The PDK used here is IHP SG13G2 with a modified .lib file: the timing, capacitance and power values were changed, while the .lef, .gds and wire RC files are unchanged. All results below are for the modified .lib, and differ from what the original PDK gives.

## src/rtl/minibyte_mmio_pkg.sv

```systemverilog
// Shared definitions for the minibyte MMIO block: register offsets,
// timer control bit positions and the UART transmitter state type.
package minibyte_mmio_pkg;

    localparam logic [3:0] OFS_GPIO_OUT  = 4'h0;
    localparam logic [3:0] OFS_GPIO_IN   = 4'h1;
    localparam logic [3:0] OFS_TMR_CNT   = 4'h2;
    localparam logic [3:0] OFS_TMR_CMP   = 4'h3;
    localparam logic [3:0] OFS_TMR_CTRL  = 4'h4;
    localparam logic [3:0] OFS_UART_DATA = 4'h5;
    localparam logic [3:0] OFS_UART_STAT = 4'h6;

    localparam int TMR_CTRL_EN_BIT    = 0;
    localparam int TMR_CTRL_MATCH_BIT = 1;

    typedef enum logic [1:0] {
        UART_IDLE  = 2'd0,
        UART_START = 2'd1,
        UART_DATA  = 2'd2,
        UART_STOP  = 2'd3
    } uart_state_e;

endpackage

```

## src/rtl/minibyte_uart_tx.sv

```systemverilog
// Byte-wide UART transmitter: one start bit, 8 data bits LSB first, one stop bit.
// The line is driven from the state register, so reset returns it high at once.
module minibyte_uart_tx
    import minibyte_mmio_pkg::*;
#(
    parameter int CLKS_PER_BIT = 16
) (
    input  logic       clk_in,
    input  logic       rst_in,
    input  logic       ena_in,
    input  logic       start_in,
    input  logic [7:0] data_in,
    output logic       busy_out,
    output logic       tx_out
);

    localparam int CW = (CLKS_PER_BIT > 1) ? $clog2(CLKS_PER_BIT) : 1;
    localparam logic [CW-1:0] CLK_LAST = CW'(CLKS_PER_BIT - 1);

    uart_state_e   state_q, state_d;
    logic [CW-1:0] clk_cnt_q, clk_cnt_d;
    logic [2:0]    bit_cnt_q, bit_cnt_d;
    logic [7:0]    shift_q, shift_d;
    logic          bit_done;

    assign bit_done = (clk_cnt_q == CLK_LAST);
    assign busy_out = (state_q != UART_IDLE);

    always_comb begin
        state_d   = state_q;
        clk_cnt_d = clk_cnt_q;
        bit_cnt_d = bit_cnt_q;
        shift_d   = shift_q;
        tx_out    = 1'b1;
        case (state_q)
            UART_IDLE: begin
                if (start_in) begin
                    state_d   = UART_START;
                    clk_cnt_d = '0;
                    bit_cnt_d = '0;
                    shift_d   = data_in;
                end
            end
            UART_START: begin
                tx_out = 1'b0;
                if (bit_done) begin
                    clk_cnt_d = '0;
                    state_d   = UART_DATA;
                end else begin
                    clk_cnt_d = clk_cnt_q + CW'(1);
                end
            end
            UART_DATA: begin
                tx_out = shift_q[0];
                if (bit_done) begin
                    clk_cnt_d = '0;
                    shift_d   = {1'b0, shift_q[7:1]};
                    bit_cnt_d = bit_cnt_q + 3'd1;
                    if (bit_cnt_q == 3'd7) begin
                        state_d = UART_STOP;
                    end
                end else begin
                    clk_cnt_d = clk_cnt_q + CW'(1);
                end
            end
            UART_STOP: begin
                if (bit_done) begin
                    clk_cnt_d = '0;
                    state_d   = UART_IDLE;
                end else begin
                    clk_cnt_d = clk_cnt_q + CW'(1);
                end
            end
            default: state_d = UART_IDLE;
        endcase
    end

    always_ff @(posedge clk_in or negedge rst_in) begin
        if (!rst_in) begin
            state_q   <= UART_IDLE;
            clk_cnt_q <= '0;
            bit_cnt_q <= '0;
            shift_q   <= '0;
        end else if (ena_in) begin
            state_q   <= state_d;
            clk_cnt_q <= clk_cnt_d;
            bit_cnt_q <= bit_cnt_d;
            shift_q   <= shift_d;
        end
    end

endmodule

```

## src/rtl/minibyte_mmio.sv

```systemverilog
// minibyte MMIO peripheral: address decode, GPIO, prescaled timer and UART TX.
// The UART is built only when MINIBYTE_MMIO_UART_EN is defined.
module minibyte_mmio
    import minibyte_mmio_pkg::*;
#(
    parameter logic [7:0] BASE_ADDR    = 8'hF0,
    parameter int          TMR_PRESCALE = 4,
    parameter int          CLKS_PER_BIT = 16
) (
    input  logic       clk_in,
    input  logic       rst_in,
    input  logic       ena_in,
    input  logic [7:0] addr_in,
    input  logic [7:0] wr_data_in,
    input  logic       we_in,
    output logic [7:0] rd_data_out,
    output logic       hit_out,
    input  logic [7:0] gpio_in,
    output logic [7:0] gpio_out,
    output logic       tmr_match_out,
    output logic       uart_tx_out
);

    localparam int PW = (TMR_PRESCALE > 1) ? $clog2(TMR_PRESCALE) : 1;
    localparam logic [PW-1:0] PRESC_LAST = PW'(TMR_PRESCALE - 1);

    logic [3:0]    offset;
    logic          wr_en;
    logic [7:0]    gpio_q, gpio_d;
    logic [7:0]    sync1_q, sync2_q;
    logic [7:0]    cnt_q, cnt_d, cnt_inc;
    logic [7:0]    cmp_q, cmp_d;
    logic          en_q, en_d;
    logic          match_q, match_d;
    logic [PW-1:0] presc_q, presc_d;
    logic          tick, set_match;
    logic          uart_busy;

    assign offset        = addr_in[3:0];
    assign hit_out       = (addr_in[7:4] == BASE_ADDR[7:4]);
    assign wr_en         = we_in & hit_out & ena_in;
    assign gpio_out      = gpio_q;
    assign tmr_match_out = match_q;
    assign tick          = en_q && (presc_q == PRESC_LAST);
    assign cnt_inc       = cnt_q + 8'd1;
    assign set_match     = tick && (cnt_inc == cmp_q);

    always_comb begin
        gpio_d  = gpio_q;
        cnt_d   = cnt_q;
        cmp_d   = cmp_q;
        en_d    = en_q;
        match_d = match_q;
        presc_d = presc_q;
        if (en_q) begin
            presc_d = tick ? '0 : presc_q + PW'(1);
            if (tick) begin
                cnt_d = cnt_inc;
            end
        end
        if (wr_en) begin
            case (offset)
                OFS_GPIO_OUT: gpio_d = wr_data_in;
                OFS_TMR_CNT: begin
                    cnt_d   = wr_data_in;
                    presc_d = '0;
                end
                OFS_TMR_CMP: cmp_d = wr_data_in;
                OFS_TMR_CTRL: begin
                    en_d = wr_data_in[TMR_CTRL_EN_BIT];
                    if (wr_data_in[TMR_CTRL_MATCH_BIT]) begin
                        match_d = 1'b0;
                    end
                end
                default: ;
            endcase
        end
        // A match set in the same cycle as a software clear must survive.
        if (set_match) begin
            match_d = 1'b1;
        end
    end

    always_ff @(posedge clk_in or negedge rst_in) begin
        if (!rst_in) begin
            gpio_q  <= 8'h00;
            sync1_q <= 8'h00;
            sync2_q <= 8'h00;
            cnt_q   <= 8'h00;
            cmp_q   <= 8'hFF;
            en_q    <= 1'b0;
            match_q <= 1'b0;
            presc_q <= '0;
        end else if (ena_in) begin
            gpio_q  <= gpio_d;
            sync1_q <= gpio_in;
            sync2_q <= sync1_q;
            cnt_q   <= cnt_d;
            cmp_q   <= cmp_d;
            en_q    <= en_d;
            match_q <= match_d;
            presc_q <= presc_d;
        end
    end

`ifdef MINIBYTE_MMIO_UART_EN
    minibyte_uart_tx #(
        .CLKS_PER_BIT(CLKS_PER_BIT)
    ) u_uart_tx (
        .clk_in  (clk_in),
        .rst_in  (rst_in),
        .ena_in  (ena_in),
        .start_in(wr_en && (offset == OFS_UART_DATA)),
        .data_in (wr_data_in),
        .busy_out(uart_busy),
        .tx_out  (uart_tx_out)
    );
`else
    logic unused_uart_cfg;
    assign unused_uart_cfg = (CLKS_PER_BIT > 0);
    assign uart_busy       = 1'b0;
    assign uart_tx_out     = 1'b1;
`endif

    always_comb begin
        rd_data_out = 8'h00;
        if (hit_out) begin
            case (offset)
                OFS_GPIO_OUT:  rd_data_out = gpio_q;
                OFS_GPIO_IN:   rd_data_out = sync2_q;
                OFS_TMR_CNT:   rd_data_out = cnt_q;
                OFS_TMR_CMP:   rd_data_out = cmp_q;
                OFS_TMR_CTRL:  rd_data_out = {6'b0, match_q, en_q};
                OFS_UART_STAT: rd_data_out = {7'b0, uart_busy};
                default:       rd_data_out = 8'h00;
            endcase
        end
    end

endmodule

```

## config.mk

```make
export PLATFORM = ihp-sg13g2
export DESIGN_NAME = minibyte_mmio
export DESIGN_NICKNAME = d
export VERILOG_FILES = /design/src/rtl/minibyte_mmio_pkg.sv /design/src/rtl/minibyte_uart_tx.sv /design/src/rtl/minibyte_mmio.sv
export SDC_FILE = /design/constraint.sdc
export NUM_CORES = 1
export LEC_CHECK = 0
export ABC_AREA = 1
export BUFFER_PORTS_ARGS = -buffer_cell sg13g2_buf_2
export CORE_ASPECT_RATIO = 0.7
export CORE_UTILIZATION = 61
export DETAILED_ROUTE_END_ITERATION = 8
export LIB_FILES = /design/modified/sg13g2_stdcell_typ_1p20V_25C.lib
export MAX_ROUTING_LAYER = Metal4
export PLACE_DENSITY = 0.87
export SETUP_SLACK_MARGIN = 0.5
export SKIP_CTS_REPAIR_TIMING = 1
export SLEW_MARGIN = 40
export SYNTH_ARGS = -nofsm -noshare
export SYNTH_HDL_FRONTEND = slang
export SYNTH_SLANG_ARGS = --single-unit
```

## constraint.sdc

```tcl
create_clock -name clk_in -period 2.3 [get_ports clk_in]
set_input_delay 0.115 -clock clk_in [delete_from_list [all_inputs] [get_ports clk_in]]
set_output_delay 0.115 -clock clk_in [all_outputs]
set_load 0.05 [all_outputs]
```

## ihp-sg13g2_excerpts/config.mk

```make
# Some lines of ihp-sg13g2/config.mk
# The design's config.mk overrides what is set with ?=.
export DONT_USE_CELLS += \
sg13g2_lgcp_1 \
sg13g2_sighold \
sg13g2_slgcp_1 \
sg13g2_dfrbp_2
export IO_PLACER_V ?= Metal2
export IO_PLACER_H ?= Metal3
export CORE_MARGIN ?= 17.5
export PLACE_DENSITY ?= 0.65
export MIN_ROUTING_LAYER    ?= Metal2
export MAX_ROUTING_LAYER    ?= Metal5
```

## ihp-sg13g2_excerpts/tech.lef

```lef
# Some lines of ihp-sg13g2/lef/sg13g2_tech.lef
LAYER Metal1
  TYPE ROUTING ;
  DIRECTION HORIZONTAL ;
  PITCH 0.42 ;
  WIDTH 0.16 ;
END Metal1
LAYER Metal2
  TYPE ROUTING ;
  DIRECTION VERTICAL ;
  PITCH 0.48 ;
  WIDTH 0.20 ;
END Metal2
LAYER Metal3
  TYPE ROUTING ;
  DIRECTION HORIZONTAL ;
  PITCH 0.42 ;
  WIDTH 0.20 ;
END Metal3
LAYER Metal4
  TYPE ROUTING ;
  DIRECTION VERTICAL ;
  PITCH 0.48 ;
  WIDTH 0.20 ;
END Metal4
LAYER Metal5
  TYPE ROUTING ;
  DIRECTION HORIZONTAL ;
  PITCH 0.42 ;
  WIDTH 0.20 ;
END Metal5
# Some lines of ihp-sg13g2/lef/sg13g2_stdcell.lef
SITE CoreSite
  CLASS CORE ;
  SIZE 0.48 BY 3.78 ;
END CoreSite
```

## ihp-sg13g2_excerpts/setRC.tcl

```tcl
# Some lines of ihp-sg13g2/setRC.tcl
# kohm/um and pF/um, for estimates until the routed wires are extracted.
set_layer_rc -layer Metal2 -resistance 2.53519E-03 -capacitance 1.69121E-04
set_layer_rc -layer Metal3 -resistance 1.54329E-03 -capacitance 1.82832E-04
set_layer_rc -layer Metal4 -resistance 6.31424E-04 -capacitance 1.66454E-04
set_layer_rc -layer Metal5 -resistance 6.84051E-04 -capacitance 8.57431E-05
set_wire_rc -signal -resistance 2.07259E-03 -capacitance 1.73072E-04
set_wire_rc -clock -resistance 2.48603E-03 -capacitance 1.44812E-04
```

## ihp-sg13g2_excerpts/modified/cells.lib

```liberty
/* modified .lib: these are not the original PDK's values */
/* Excerpt of the modified library that the flow read. Cells: for some kinds of gate, the type with
   the most total area after synthesis (run 1). Some cells of the worst setup path after layout (run
   1) are included. Delay tables are given for some arcs of that path, cut to the rows and columns
   near its slews and loads. Further tables are examples, with their first few index points only.
   Other cells, attributes and tables are omitted. */
/* /design/modified/sg13g2_stdcell_typ_1p20V_25C.lib (modified) */
library (sg13g2_stdcell_typ_1p20V_25C) {
  delay_model : table_lookup;
  capacitive_load_unit (1,pf);
  leakage_power_unit : "1pW";
  time_unit : "1ns";
  voltage_unit : "1V";
  input_threshold_pct_fall : 50;
  input_threshold_pct_rise : 50;
  nom_voltage : 1.2;
  output_threshold_pct_fall : 50;
  output_threshold_pct_rise : 50;
  slew_lower_threshold_pct_fall : 20;
  slew_lower_threshold_pct_rise : 20;
  slew_upper_threshold_pct_fall : 80;
  slew_upper_threshold_pct_rise : 80;
  power_lut_template (POWER_7x7ds1) {
    variable_1 : input_transition_time;
    variable_2 : total_output_net_capacitance;
  }
  lu_table_template (TIMING_DELAY_7x7ds1) {
    variable_1 : input_net_transition;
    variable_2 : total_output_net_capacitance;
  }
  power_lut_template (passive_POWER_7x1ds1) {
    variable_1 : input_transition_time;
  }
  cell (sg13g2_a21oi_1) {
    area : 9.072;
    cell_leakage_power : 72.1205;
    pin (Y) {
      direction : "output";
      function : "!((A1*A2)+B1)";
      timing () {
        related_pin : "A1";
        timing_sense : negative_unate;
        timing_type : combinational;
        cell_rise (TIMING_DELAY_7x7ds1) {
          index_1 ("0.0186, 0.0966");
          index_2 ("0.001, 0.0234");
          values ( \
            "0.0478484, 0.182277", \
            "0.0741008, 0.215385" \
          );
        }
      }
    }
    pin (A1) {
      direction : "input";
      capacitance : 0.00322489;
      rise_capacitance : 0.00319493;
      fall_capacitance : 0.00325485;
    }
    pin (A2) {
      direction : "input";
      capacitance : 0.00326295;
      rise_capacitance : 0.00331253;
      fall_capacitance : 0.00321338;
    }
    pin (B1) {
      direction : "input";
      capacitance : 0.00307977;
      rise_capacitance : 0.00315522;
      fall_capacitance : 0.00300434;
    }
  }
  cell (sg13g2_and2_1) {
    area : 9.072;
    cell_leakage_power : 71.5572;
    pin (X) {
      direction : "output";
      function : "(A*B)";
      timing () {
        related_pin : "A";
        timing_sense : positive_unate;
        timing_type : combinational;
        cell_rise (TIMING_DELAY_7x7ds1) {
          index_1 ("0.0186, 0.0966, 0.174");
          index_2 ("0.001, 0.0234, 0.039");
          values ( \
            "0.0483972, 0.0986099, 0.130513", \
            "0.0718957, 0.122819, 0.154667", \
            "0.087316, 0.138842, 0.170855" \
          );
        }
      }
    }
    pin (A) {
      direction : "input";
      capacitance : 0.00216118;
      rise_capacitance : 0.00216271;
      fall_capacitance : 0.00215963;
    }
    pin (B) {
      direction : "input";
      capacitance : 0.0021557;
      rise_capacitance : 0.00220107;
      fall_capacitance : 0.00211033;
    }
  }
  cell (sg13g2_buf_2) {
    area : 9.072;
    pin (X) {
      direction : "output";
      function : "A";
      timing () {
        related_pin : "A";
        timing_sense : positive_unate;
        timing_type : combinational;
        cell_rise (TIMING_DELAY_7x7ds1) {
          index_1 ("0.0186, 0.0966");
          index_2 ("0.001, 0.0468, 0.078, 0.1296");
          values ( \
            "0.0594324, 0.133774, 0.180165, 0.256433", \
            "0.0991189, 0.174606, 0.220946, 0.297161" \
          );
        }
        cell_fall (TIMING_DELAY_7x7ds1) {
          index_1 ("0.0186, 0.0966");
          index_2 ("0.001, 0.0468");
          values ( \
            "0.0647106, 0.129922", \
            "0.103168, 0.169758" \
          );
        }
      }
    }
    pin (A) {
      direction : "input";
      capacitance : 0.00196444;
      rise_capacitance : 0.00199725;
      fall_capacitance : 0.00193164;
    }
  }
  cell (sg13g2_buf_4) {
    area : 14.5152;
    cell_leakage_power : 158.556;
    pin (X) {
      direction : "output";
      function : "A";
    }
    pin (A) {
      direction : "input";
      capacitance : 0.00277661;
      rise_capacitance : 0.0028944;
      fall_capacitance : 0.00265883;
    }
  }
  cell (sg13g2_dfrbpq_1) {
    area : 48.9888;
    cell_leakage_power : 449.254;
    pin (Q) {
      direction : "output";
      function : "IQ";
      timing () {
        related_pin : "CLK";
        timing_sense : non_unate;
        timing_type : rising_edge;
        cell_rise (TIMING_DELAY_7x7ds1) {
          index_1 ("0.0186, 0.0966, 0.174");
          index_2 ("0.001, 0.0234");
          values ( \
            "0.156312, 0.221556", \
            "0.193883, 0.259702", \
            "0.219552, 0.28525" \
          );
        }
      }
    }
    pin (CLK) {
      direction : "input";
      capacitance : 0.00271429;
      rise_capacitance : 0.00290996;
      fall_capacitance : 0.002486;
      internal_power () {
        rise_power (passive_POWER_7x1ds1) {
          index_1 ("0.0186, 0.0966, 0.174");
          values ( \
            "0.0138085, 0.0133256, 0.0133586" \
          );
        }
      }
    }
    pin (D) {
      direction : "input";
      capacitance : 0.00139123;
      rise_capacitance : 0.00138134;
      fall_capacitance : 0.00140113;
    }
    pin (RESET_B) {
      direction : "input";
      capacitance : 0.00498493;
      rise_capacitance : 0.00499466;
      fall_capacitance : 0.00497681;
    }
    ff (IQ,IQN) {
      clear : "RESET_B'";
      clocked_on : "CLK";
      next_state : "D";
    }
  }
  cell (sg13g2_inv_1) {
    area : 5.4432;
    cell_leakage_power : 50.4026;
    pin (Y) {
      direction : "output";
      function : "!(A)";
      timing () {
        related_pin : "A";
        timing_sense : negative_unate;
        timing_type : combinational;
        cell_rise (TIMING_DELAY_7x7ds1) {
          index_1 ("0.0186, 0.0966");
          index_2 ("0.001, 0.0234");
          values ( \
            "0.0240607, 0.0993294", \
            "0.0466051, 0.149033" \
          );
        }
      }
    }
    pin (A) {
      direction : "input";
      capacitance : 0.00243733;
      rise_capacitance : 0.00248132;
      fall_capacitance : 0.00239335;
    }
  }
  cell (sg13g2_mux2_1) {
    area : 18.144;
    cell_leakage_power : 246.339;
    pin (X) {
      direction : "output";
      function : "(!S*A0)+(S*A1)";
      timing () {
        related_pin : "A0";
        timing_sense : positive_unate;
        timing_type : combinational;
        cell_rise (TIMING_DELAY_7x7ds1) {
          index_1 ("0.0186, 0.0966");
          index_2 ("0.001, 0.0234");
          values ( \
            "0.0575442, 0.108982", \
            "0.0834113, 0.135091" \
          );
        }
      }
    }
    pin (A0) {
      direction : "input";
      capacitance : 0.00280836;
      rise_capacitance : 0.00285124;
      fall_capacitance : 0.00276546;
    }
    pin (A1) {
      direction : "input";
      capacitance : 0.00291346;
      rise_capacitance : 0.00295617;
      fall_capacitance : 0.00287074;
    }
    pin (S) {
      direction : "input";
      capacitance : 0.00510081;
      rise_capacitance : 0.00514756;
      fall_capacitance : 0.00505407;
    }
  }
  cell (sg13g2_nand2_1) {
    area : 7.2576;
    cell_leakage_power : 45.4975;
    pin (Y) {
      direction : "output";
      function : "!(A*B)";
      internal_power () {
        related_pin : "B";
        rise_power (POWER_7x7ds1) {
          index_1 ("0.0186, 0.0966");
          index_2 ("0.001, 0.0234");
          values ( \
            "0.00266623, 0.00286789", \
            "0.00245771, 0.00268182" \
          );
        }
      }
    }
    pin (A) {
      direction : "input";
      capacitance : 0.00219331;
      rise_capacitance : 0.00222501;
      fall_capacitance : 0.00216161;
    }
    pin (B) {
      direction : "input";
      capacitance : 0.00226337;
      rise_capacitance : 0.00235298;
      fall_capacitance : 0.00217375;
    }
  }
  cell (sg13g2_nand3_1) {
    area : 9.072;
    pin (Y) {
      direction : "output";
      function : "!(A*B*C)";
      timing () {
        related_pin : "C";
        timing_sense : negative_unate;
        timing_type : combinational;
        cell_fall (TIMING_DELAY_7x7ds1) {
          index_1 ("0.0186, 0.0966");
          index_2 ("0.039, 0.0648");
          values ( \
            "0.208373, 0.320663", \
            "0.231549, 0.343924" \
          );
        }
      }
    }
    pin (A) {
      direction : "input";
      capacitance : 0.00218863;
      rise_capacitance : 0.00221596;
      fall_capacitance : 0.00216129;
    }
    pin (B) {
      direction : "input";
      capacitance : 0.00228721;
      rise_capacitance : 0.00236733;
      fall_capacitance : 0.00220709;
    }
    pin (C) {
      direction : "input";
      capacitance : 0.00226417;
      rise_capacitance : 0.00235619;
      fall_capacitance : 0.00217215;
    }
  }
  cell (sg13g2_nor2_1) {
    area : 7.2576;
    cell_leakage_power : 58.0465;
    pin (Y) {
      direction : "output";
      function : "!(A+B)";
      internal_power () {
        related_pin : "B";
        rise_power (POWER_7x7ds1) {
          index_1 ("0.0186, 0.0966, 0.174");
          index_2 ("0.001, 0.0234, 0.039");
          values ( \
            "0.00221144, 0.00262507, 0.00262755", \
            "0.00212886, 0.0023743, 0.00240947", \
            "0.00228141, 0.00235241, 0.00237126" \
          );
        }
      }
    }
    pin (A) {
      direction : "input";
      capacitance : 0.00240214;
      rise_capacitance : 0.00237962;
      fall_capacitance : 0.00242465;
    }
    pin (B) {
      direction : "input";
      capacitance : 0.00230606;
      rise_capacitance : 0.00236429;
      fall_capacitance : 0.00224782;
    }
  }
  cell (sg13g2_nor4_1) {
    area : 10.8864;
    pin (Y) {
      direction : "output";
      function : "!(A+B+C+D)";
      timing () {
        related_pin : "D";
        timing_sense : negative_unate;
        timing_type : combinational;
        cell_fall (TIMING_DELAY_7x7ds1) {
          index_1 ("0.174, 0.3294");
          index_2 ("0.001, 0.0234");
          values ( \
            "0.0530911, 0.130194", \
            "0.0669753, 0.173552" \
          );
        }
      }
    }
    pin (A) {
      direction : "input";
      capacitance : 0.00235953;
      rise_capacitance : 0.0023324;
      fall_capacitance : 0.00238666;
    }
    pin (B) {
      direction : "input";
      capacitance : 0.00237237;
      rise_capacitance : 0.00236516;
      fall_capacitance : 0.00237957;
    }
    pin (C) {
      direction : "input";
      capacitance : 0.00234814;
      rise_capacitance : 0.00235907;
      fall_capacitance : 0.0023372;
    }
    pin (D) {
      direction : "input";
      capacitance : 0.00223775;
      rise_capacitance : 0.00231032;
      fall_capacitance : 0.00216518;
    }
  }
  cell (sg13g2_o21ai_1) {
    area : 9.072;
    cell_leakage_power : 122.841;
    pin (Y) {
      direction : "output";
      function : "!((A1+A2)*B1)";
      timing () {
        related_pin : "A2";
        timing_sense : negative_unate;
        timing_type : combinational;
        cell_rise (TIMING_DELAY_7x7ds1) {
          index_1 ("0.174, 0.3294");
          index_2 ("0.001, 0.0234, 0.039");
          values ( \
            "0.136763, 0.361362, 0.497646", \
            "0.174291, 0.44288, 0.587195" \
          );
        }
      }
    }
    pin (A1) {
      direction : "input";
      capacitance : 0.00316926;
      rise_capacitance : 0.00325633;
      fall_capacitance : 0.00308218;
    }
    pin (A2) {
      direction : "input";
      capacitance : 0.00314016;
      rise_capacitance : 0.00331589;
      fall_capacitance : 0.00296444;
    }
    pin (B1) {
      direction : "input";
      capacitance : 0.00301705;
      rise_capacitance : 0.00310164;
      fall_capacitance : 0.00293246;
    }
  }
  cell (sg13g2_tiehi) {
    area : 7.2576;
    cell_leakage_power : 31.9364;
    pin (L_HI) {
      direction : "output";
      function : "1";
    }
  }
  cell (sg13g2_xnor2_1) {
    area : 14.5152;
    cell_leakage_power : 130.494;
    pin (Y) {
      direction : "output";
      function : "!(A^B)";
      timing () {
        related_pin : "A";
        timing_sense : non_unate;
        timing_type : combinational;
        cell_rise (TIMING_DELAY_7x7ds1) {
          index_1 ("0.0186, 0.0966");
          index_2 ("0.001, 0.0234, 0.039");
          values ( \
            "0.0669072, 0.22929, 0.339907", \
            "0.100783, 0.268857, 0.379921" \
          );
        }
      }
    }
    pin (A) {
      direction : "input";
      capacitance : 0.00460987;
      rise_capacitance : 0.00463708;
      fall_capacitance : 0.00458265;
    }
    pin (B) {
      direction : "input";
      capacitance : 0.00417241;
      rise_capacitance : 0.00418988;
      fall_capacitance : 0.00415495;
    }
  }
}
```

The following results are with the modified .lib, not the original.
-- Use of the excerpt's cells after synthesis (run 1)
- cells by type (cell type ; number ; area of all instances (µm²)):
    dfrbpq_1 ; 44 ; 2155.5
    nand2_1 ; 74 ; 537.1
    nor2_1 ; 42 ; 304.8
    a21oi_1 ; 27 ; 244.9
    inv_1 ; 41 ; 223.2
    nand3_1 ; 20 ; 181.4
    o21ai_1 ; 19 ; 172.4
    mux2_1 ; 6 ; 108.9
    buf_4 ; 3 ; 43.5
    nor4_1 ; 2 ; 21.8
    xnor2_1 ; 1 ; 14.5
    and2_1 ; 1 ; 9.1
    tiehi ; 1 ; 7.3
    other types (15) ; 47 ; 486.2
    all cells ; 328 ; 4510.5

-- Worst setup path after layout (run 1), arc by arc
With extracted wires. A load is pins plus wire; the timer also models wire resistance, so a delay can differ from the table's value at that load.
- path kind: input port to output port
- arrival at the input port: 0.1150 ns
- arcs (cell type ; timing arc ; edge in and out ; input wire delay (ns) ; input slew (ns) ; load capacitance (pF) ; cell delay (ns) ; output arrival (ns)):
    buf_2 ; A -> X ; fall -> fall ; 0.0001 ; 0.0002 ; 0.0109 ; 0.0696 ; 0.1846
    inv_1 ; A -> Y ; fall -> rise ; 0.0001 ; 0.0301 ; 0.0105 ; 0.0611 ; 0.2459
    nand3_1 ; C -> Y ; rise -> fall ; 0.0001 ; 0.0596 ; 0.0472 ; 0.2556 ; 0.5017
    o21ai_1 ; A2 -> Y ; fall -> rise ; 0.0010 ; 0.2910 ; 0.0068 ; 0.2313 ; 0.7339
    nor4_1 ; D -> Y ; rise -> fall ; 0.0001 ; 0.1743 ; 0.0068 ; 0.0729 ; 0.8069
    nor2_1 ; B -> Y ; fall -> rise ; 0.0001 ; 0.0482 ; 0.0037 ; 0.0495 ; 0.8565
    buf_2 ; A -> X ; rise -> rise ; 0.0000 ; 0.0520 ; 0.0536 ; 0.1608 ; 1.0174
- data arrival time: 1.0182 ns
- required time: 2.1850 ns
- slack: 1.1668 ns

The following results are with the modified .lib, not the original.
==> flow_summary.toml, run 1 <==
[clock_tree]
cts_tree = "built"
cts_buffer_depth = 2
clk_latency_ps = 240
cts_root_buffer = "buf_4"
clk_pin_slew_worst_paths_ps = 50
cts_buffers = 9
h-tree-depth = 3
clock_sinks = 44

[synth]
synth_top_flop_cell = "dfrbpq_1"
ys_warn_count = 1
synth.cell_area_um2 = 4511
synth_cell_types = 28
yosys-top-cells-count = "nand2_1, dfrbpq_1, nor2_1, inv_1, a21oi_1"
ys_seq_area_frac = 0.4779
yosys_register_bits = 44
synth.most_common_cell = "nand2_1"
syn-instance-count = 328
avgSynthCellArea_um2 = 13.75
synth.top_cell.area_share = 0.4779
synth_nets = 356
synth_area_leader_cell = "dfrbpq_1"
synthTopCellsByArea = "dfrbpq_1, nand2_1, nor2_1"

[critical_path]
critical_path_arrival_ps = 1020
cp_data_required_time_ps = 2180
critical_path.endpoint_type = "output port"
crit_fanout = 8
startpoint = "addr_in[1]"
r2r-start = "cnt_q[1]"
path_class = "in -> out"
start_kind = "input port"

[hold_path]
hold_path_class = "in -> reg"
holdCritStartpoint = "gpio_in[6]"

[grt]
grt_max_degree = 9
grt_pass1_vias = 2385
grtUsageTotal = 0.1300
grt_pass1_wl_um = 14890
grt-ovfl-total = 0
grt_antenna_before_repair = 0

[timing]
finalClockSkew_ps = 8.113
fin_tns_setup_ps = 0
fin_crit_sh = 0.4927
max_slew_margin = 0.8839
setup_viol = 0
period_needed_ps = 1133
layout_setup_ws_ps = 1167
rsz0062_at_grt = "no"
drv_slew = 0
fmax_mhz = 882.4
worst_hold_slack_ps = 44.74
hold_viol_final = 0
fanout_violations = 0
tightest_slew_ps = 291.0

[final_layout]
syn2layout_area_growth_pct = 13.56
n_antenna_cell = 0
fillCellCount = 337
drive_above_1_share = 0.1781
final_cell_area_um2 = 5122
fin_util = 0.7363
nets = 419
stdcell_count = 393

[power]
netSwitchingPower_uw = 429.3
total_power_mw = 2.261
clkPwrFrac = 0.166
seqPwrFrac = 0.664
vdd_ir_drop_max_uv = 3233
p_sw_frac = 0.1899
power.internal_mw = 1.832
p_leak_nw = 87.81
cellPowerDensity_nw_per_um2 = 441.5
power_frac_comb = 0.171

[die]
n_tap_cell = 0
dieArea_um2 = 14730
io_pins = 47
rows = 18
core_area_um2 = 6956
fp.dieH_um = 106.9
initial_core_util = 0.6484
dieWidth_um = 137.8

[placed_design]
dpl_cell_area_um2 = 4933
dp_slack_ps = 1100
hpwl_um = 7447
port_buffers = 45
place_inst = 380
gp_congestion = 0.6105

[route]
drt_iter0_markers = 155
top_layer_used = "Metal4"
wl_metal2_um = 4656
wl_metal3_um = 4265
ant_nets = 0
vias = 2364
firstDrtPassIters = 4
wl_metal4_um = 391
routedWlPerCell_um = 23.70
drt-total-wl_um = 9313
remaining_drc_errors = 0
routed_via_density = 6.015

[run]
drv_cap = 0

[status]
status = "finished clean"
## cell type report
type	count	area, µm²	share of cell area
clock buffer	13	188.7	0.03684
inverter	43	241.3	0.04711
multi-input combinational	231	2003	0.3911
sequential	44	2156	0.4208
tie	1	7.258	0.001417
timing repair buffer	61	526.2	0.1027
## per-layer routing
layer | global-route usage | vias to the layer above
Metal1 | - | 1210
Metal2 | 0.2289 | 1075
Metal3 | 0.1494 | 79
Metal4 | 0.003361 | 0
Metal5 | - | -
## state kept, by name (all words and copies together) (netlist names)
register / count
sync2_q: 8
gpio_out: 8
cmp_q: 8
tmr_match_out: 1
sync1_q: 8
en_q: 1
presc_q: 2
cnt_q: 8
## cell usage in the layout, fill, tap and decap left out, types with 7 or more instances in the layout
cell type,n
nor3_1,7
nor2b_1,10
nor2_1,42
o21ai_1,19
dfrbpq_1,44
nand3_1,20
nand2_1,74
a21oi_1,27
buf_2,46
buf_4,13
inv_1,41
buf_1,15
## power by group through the flow
stage          Combinational, mW  Clock, mW  Sequential (mW)
4_1_cts                    0.378      0.385             1.50
3_3_place_gp               0.362          0             1.51
6_report                   0.386      0.375             1.50
5_1_grt                    0.426      0.416             1.51
3_5_place_dp               0.376          0             1.51
2_1_floorplan              0.271          0             1.51
## final timing paths
kind | endpoint | slack (ps) | cells past startpoint
worst max register to register | tmr_match_out | 1360 | 8
min in group asynchronous | sync2_q[6] | 120 | 1
max in group asynchronous | sync1_q[0] | 1480 | 4
worst max-delay path | rd_data_out[0] | 1170 | 7
worst min-delay path | sync1_q[6] | 40 | 3
worst min register to register | sync2_q[6] | 290 | 2
## critical path: stages
cell and delay, ps:
buf_2 70, inv_1 60, nand3_1 260, o21ai_1 230, nor4_1 70, nor2_1 50, buf_2 160
## cells by family after synthesis
family / Yosys count / synth area share
buffers and inverters: 52 / 0.07643
muxes: 6 / 0.02414
xor gates and xnor gates: 1 / 0.003218
other: 1 / 0.001609
DFF: 44 / 0.4779
and+or+nand+nor: 175 / 0.3162
AOI/OAI and AO/OA: 49 / 0.1005
Note: power is estimated with default switching activity, not from simulation.
==> inputs of run 2 (changes only) <==
--- a/config.mk
+++ b/config.mk
@@ -8,11 +8,11 @@
 export ABC_AREA = 1
 export BUFFER_PORTS_ARGS = -buffer_cell sg13g2_buf_2
 export CORE_ASPECT_RATIO = 0.7
-export CORE_UTILIZATION = 61
+export CORE_UTILIZATION = 51
 export DETAILED_ROUTE_END_ITERATION = 8
 export LIB_FILES = /design/modified/sg13g2_stdcell_typ_1p20V_25C.lib
 export MAX_ROUTING_LAYER = Metal4
-export PLACE_DENSITY = 0.87
+export PLACE_DENSITY = 0.78
 export SETUP_SLACK_MARGIN = 0.5
 export SKIP_CTS_REPAIR_TIMING = 1
 export SLEW_MARGIN = 40
==> constraint.sdc (replaced) <==
create_clock -name clk_in -period 1 [get_ports clk_in]
set_input_delay 0.05 -clock clk_in [delete_from_list [all_inputs] [get_ports clk_in]]
set_output_delay 0.05 -clock clk_in [all_outputs]
set_load 0.05 [all_outputs]
The following results are with the modified .lib, not the original.
==> run 2 against run 1 <==
  * Critical path depth did not move
  * Via count up 12%
  * Sequential share of layout area down 7.5 points
  * Routed wire length up 23%
  * Combinational power rose to 3.0 times the previous value
  * Largest power group unchanged
  * Register-to-register slack got worse by 1300 ps
==> flow_summary.toml, run 2 (synthesis results as in run 1) <==
[timing]
fanout_violations = 0
max_slew_margin = 0.8567
rsz0062_at_grt = "yes"
hold_viol_final = 0
worst_hold_slack_ps = 12.42
fin_crit_sh = 0.9561
setup_viol = 0
fmax_mhz = 1046
fin_tns_setup_ps = 0
finalClockSkew_ps = 7.454
period_needed_ps = 956.1
drv_slew = 0
tightest_slew_ps = 359.3

[status]
status = "finished clean"

[final_layout]
n_antenna_cell = 0
drive_above_1_share = 0.3464
final_common_cell = "nand2_1"
syn2layout_area_growth_pct = 40.14
final_cell_mix = "nand2_1, buf_1, nor2_1"
fillCellCount = 369
fin_util = 0.7476
nets = 459

[route]
firstDrtPassIters = 4
ant_nets = 0
vias = 2648
routedWlPerCell_um = 26.54
drt-total-wl_um = 11490
drt_iter0_markers = 321
routed_via_density = 6.115
remaining_drc_errors = 0

[clock_tree]
clk_latency_ps = 250
cts_root_buffer = "buf_4"
h-tree-depth = 3
cts_tree = "built"
clk_pin_slew_worst_paths_ps = 50
clock_sinks = 44
cts_buffers = 9
cts_buffer_depth = 2

[die]
dieWidth_um = 147.4
dieArea_um2 = 16760
fp.dieH_um = 113.7
rows = 20
initial_core_util = 0.5335
core_area_um2 = 8455
io_pins = 47
n_tap_cell = 0

[grt]
grtUsageTotal = 0.1145
grt_antenna_before_repair = 0
grt_pass1_wl_um = 14980
grt-ovfl-total = 0
grt_max_degree = 9
grt_pass1_vias = 2414

[critical_path]
crit_family = "simple AND/OR/NAND/NOR gates"
crit_fanout = 8
slowest_stage = "dfrbpq_2"
critical_path.endpoint_type = "register"
worstPathCellList = "nand3_1, buf_1, inv_2, nor2_2, nand2b_2, and2_1, a21oi_2"
cp_data_required_time_ps = 1130
critical_path_arrival_ps = 1090
slowest_delay_ps = 210
crit_buf_inv = 2
start_kind = "register"
path_class = "reg -> reg"

[run]
drv_cap = 0

[power]
total_power_mw = 5.532
vdd_ir_drop_max_uv = 16010
p_leak_nw = 114.9
cellPowerDensity_nw_per_um2 = 875.1

[placed_design]
hpwl_um = 7466
gp_congestion = 0.6355
port_buffers = 45

[hold_path]
hold_path_class = "in -> reg"
-- run 2: changes by cell type in the layout (fill, tap and decap cells not counted), moves of 11 or more --
cell	change
dfrbpq_1	-18
dlygate4sd3_1	+12
nor2_1	-12
nor2_2	+12
dfrbpq_2	+18
inv_1	-13
buf_1	+17
buf_2	-21
inv_2	+11
buf_8	+29
-- run 2: cell type report --
cell class,instances,area (µm²),area share
sequential,44,2188,0.3462
timing repair buffer,101,1475,0.2334
tie,1,7.258,0.001148
inverter,43,272.2,0.04305
multi-input combinational,231,2190,0.3464
clock buffer,13,188.7,0.02985
-- run 2: final timing paths --
check,from,to,slack (ps),cells after the start
max,en_q,cnt_q[0],40,7
min,wr_data_in[6],cnt_q[6],10,5
max reg2reg,en_q,cnt_q[0],40,7
min reg2reg,cnt_q[5],cnt_q[5],290,2
max in group asynchronous,rst_in,sync2_q[6],530,3
min in group asynchronous,rst_in,gpio_out[2],50,1
-- run 2: per-layer routing --
layer   wire length (µm)  global-route usage
Metal5                 0                   -
Metal4               886                   0
Metal3              4896              0.1394
Metal2              5709              0.1949
-- run 2: tightest hold or removal path: cells and delay by family --
| family | cells | cell delay [ps] |
|---|---|---|
| buffers and inverters | 1 | 70 |
| and+or+nand+nor | 4 | 120 |
-- run 2: power breakdown --
part           total, mW  internal, mW  switching [mW]
Sequential          3.49          3.34           0.150
Clock              0.889         0.487           0.402
Combinational       1.15         0.583           0.572
Total               5.53          4.41            1.12
-- run 2: stage by stage --
| step | instance area, µm² | setup slack (ps) | std cells |
|---|---|---|---|
| floorplan | 4558 | 188.4 | 328 |
| global placement | 5020 | 103.9 | 385 |
| detailed placement | 5020 | 65.17 | 385 |
| CTS | 5209 | 13.05 | 398 |
| global route | 6321 | 12.24 | 433 |
| finish | 6321 | 43.89 | 433 |
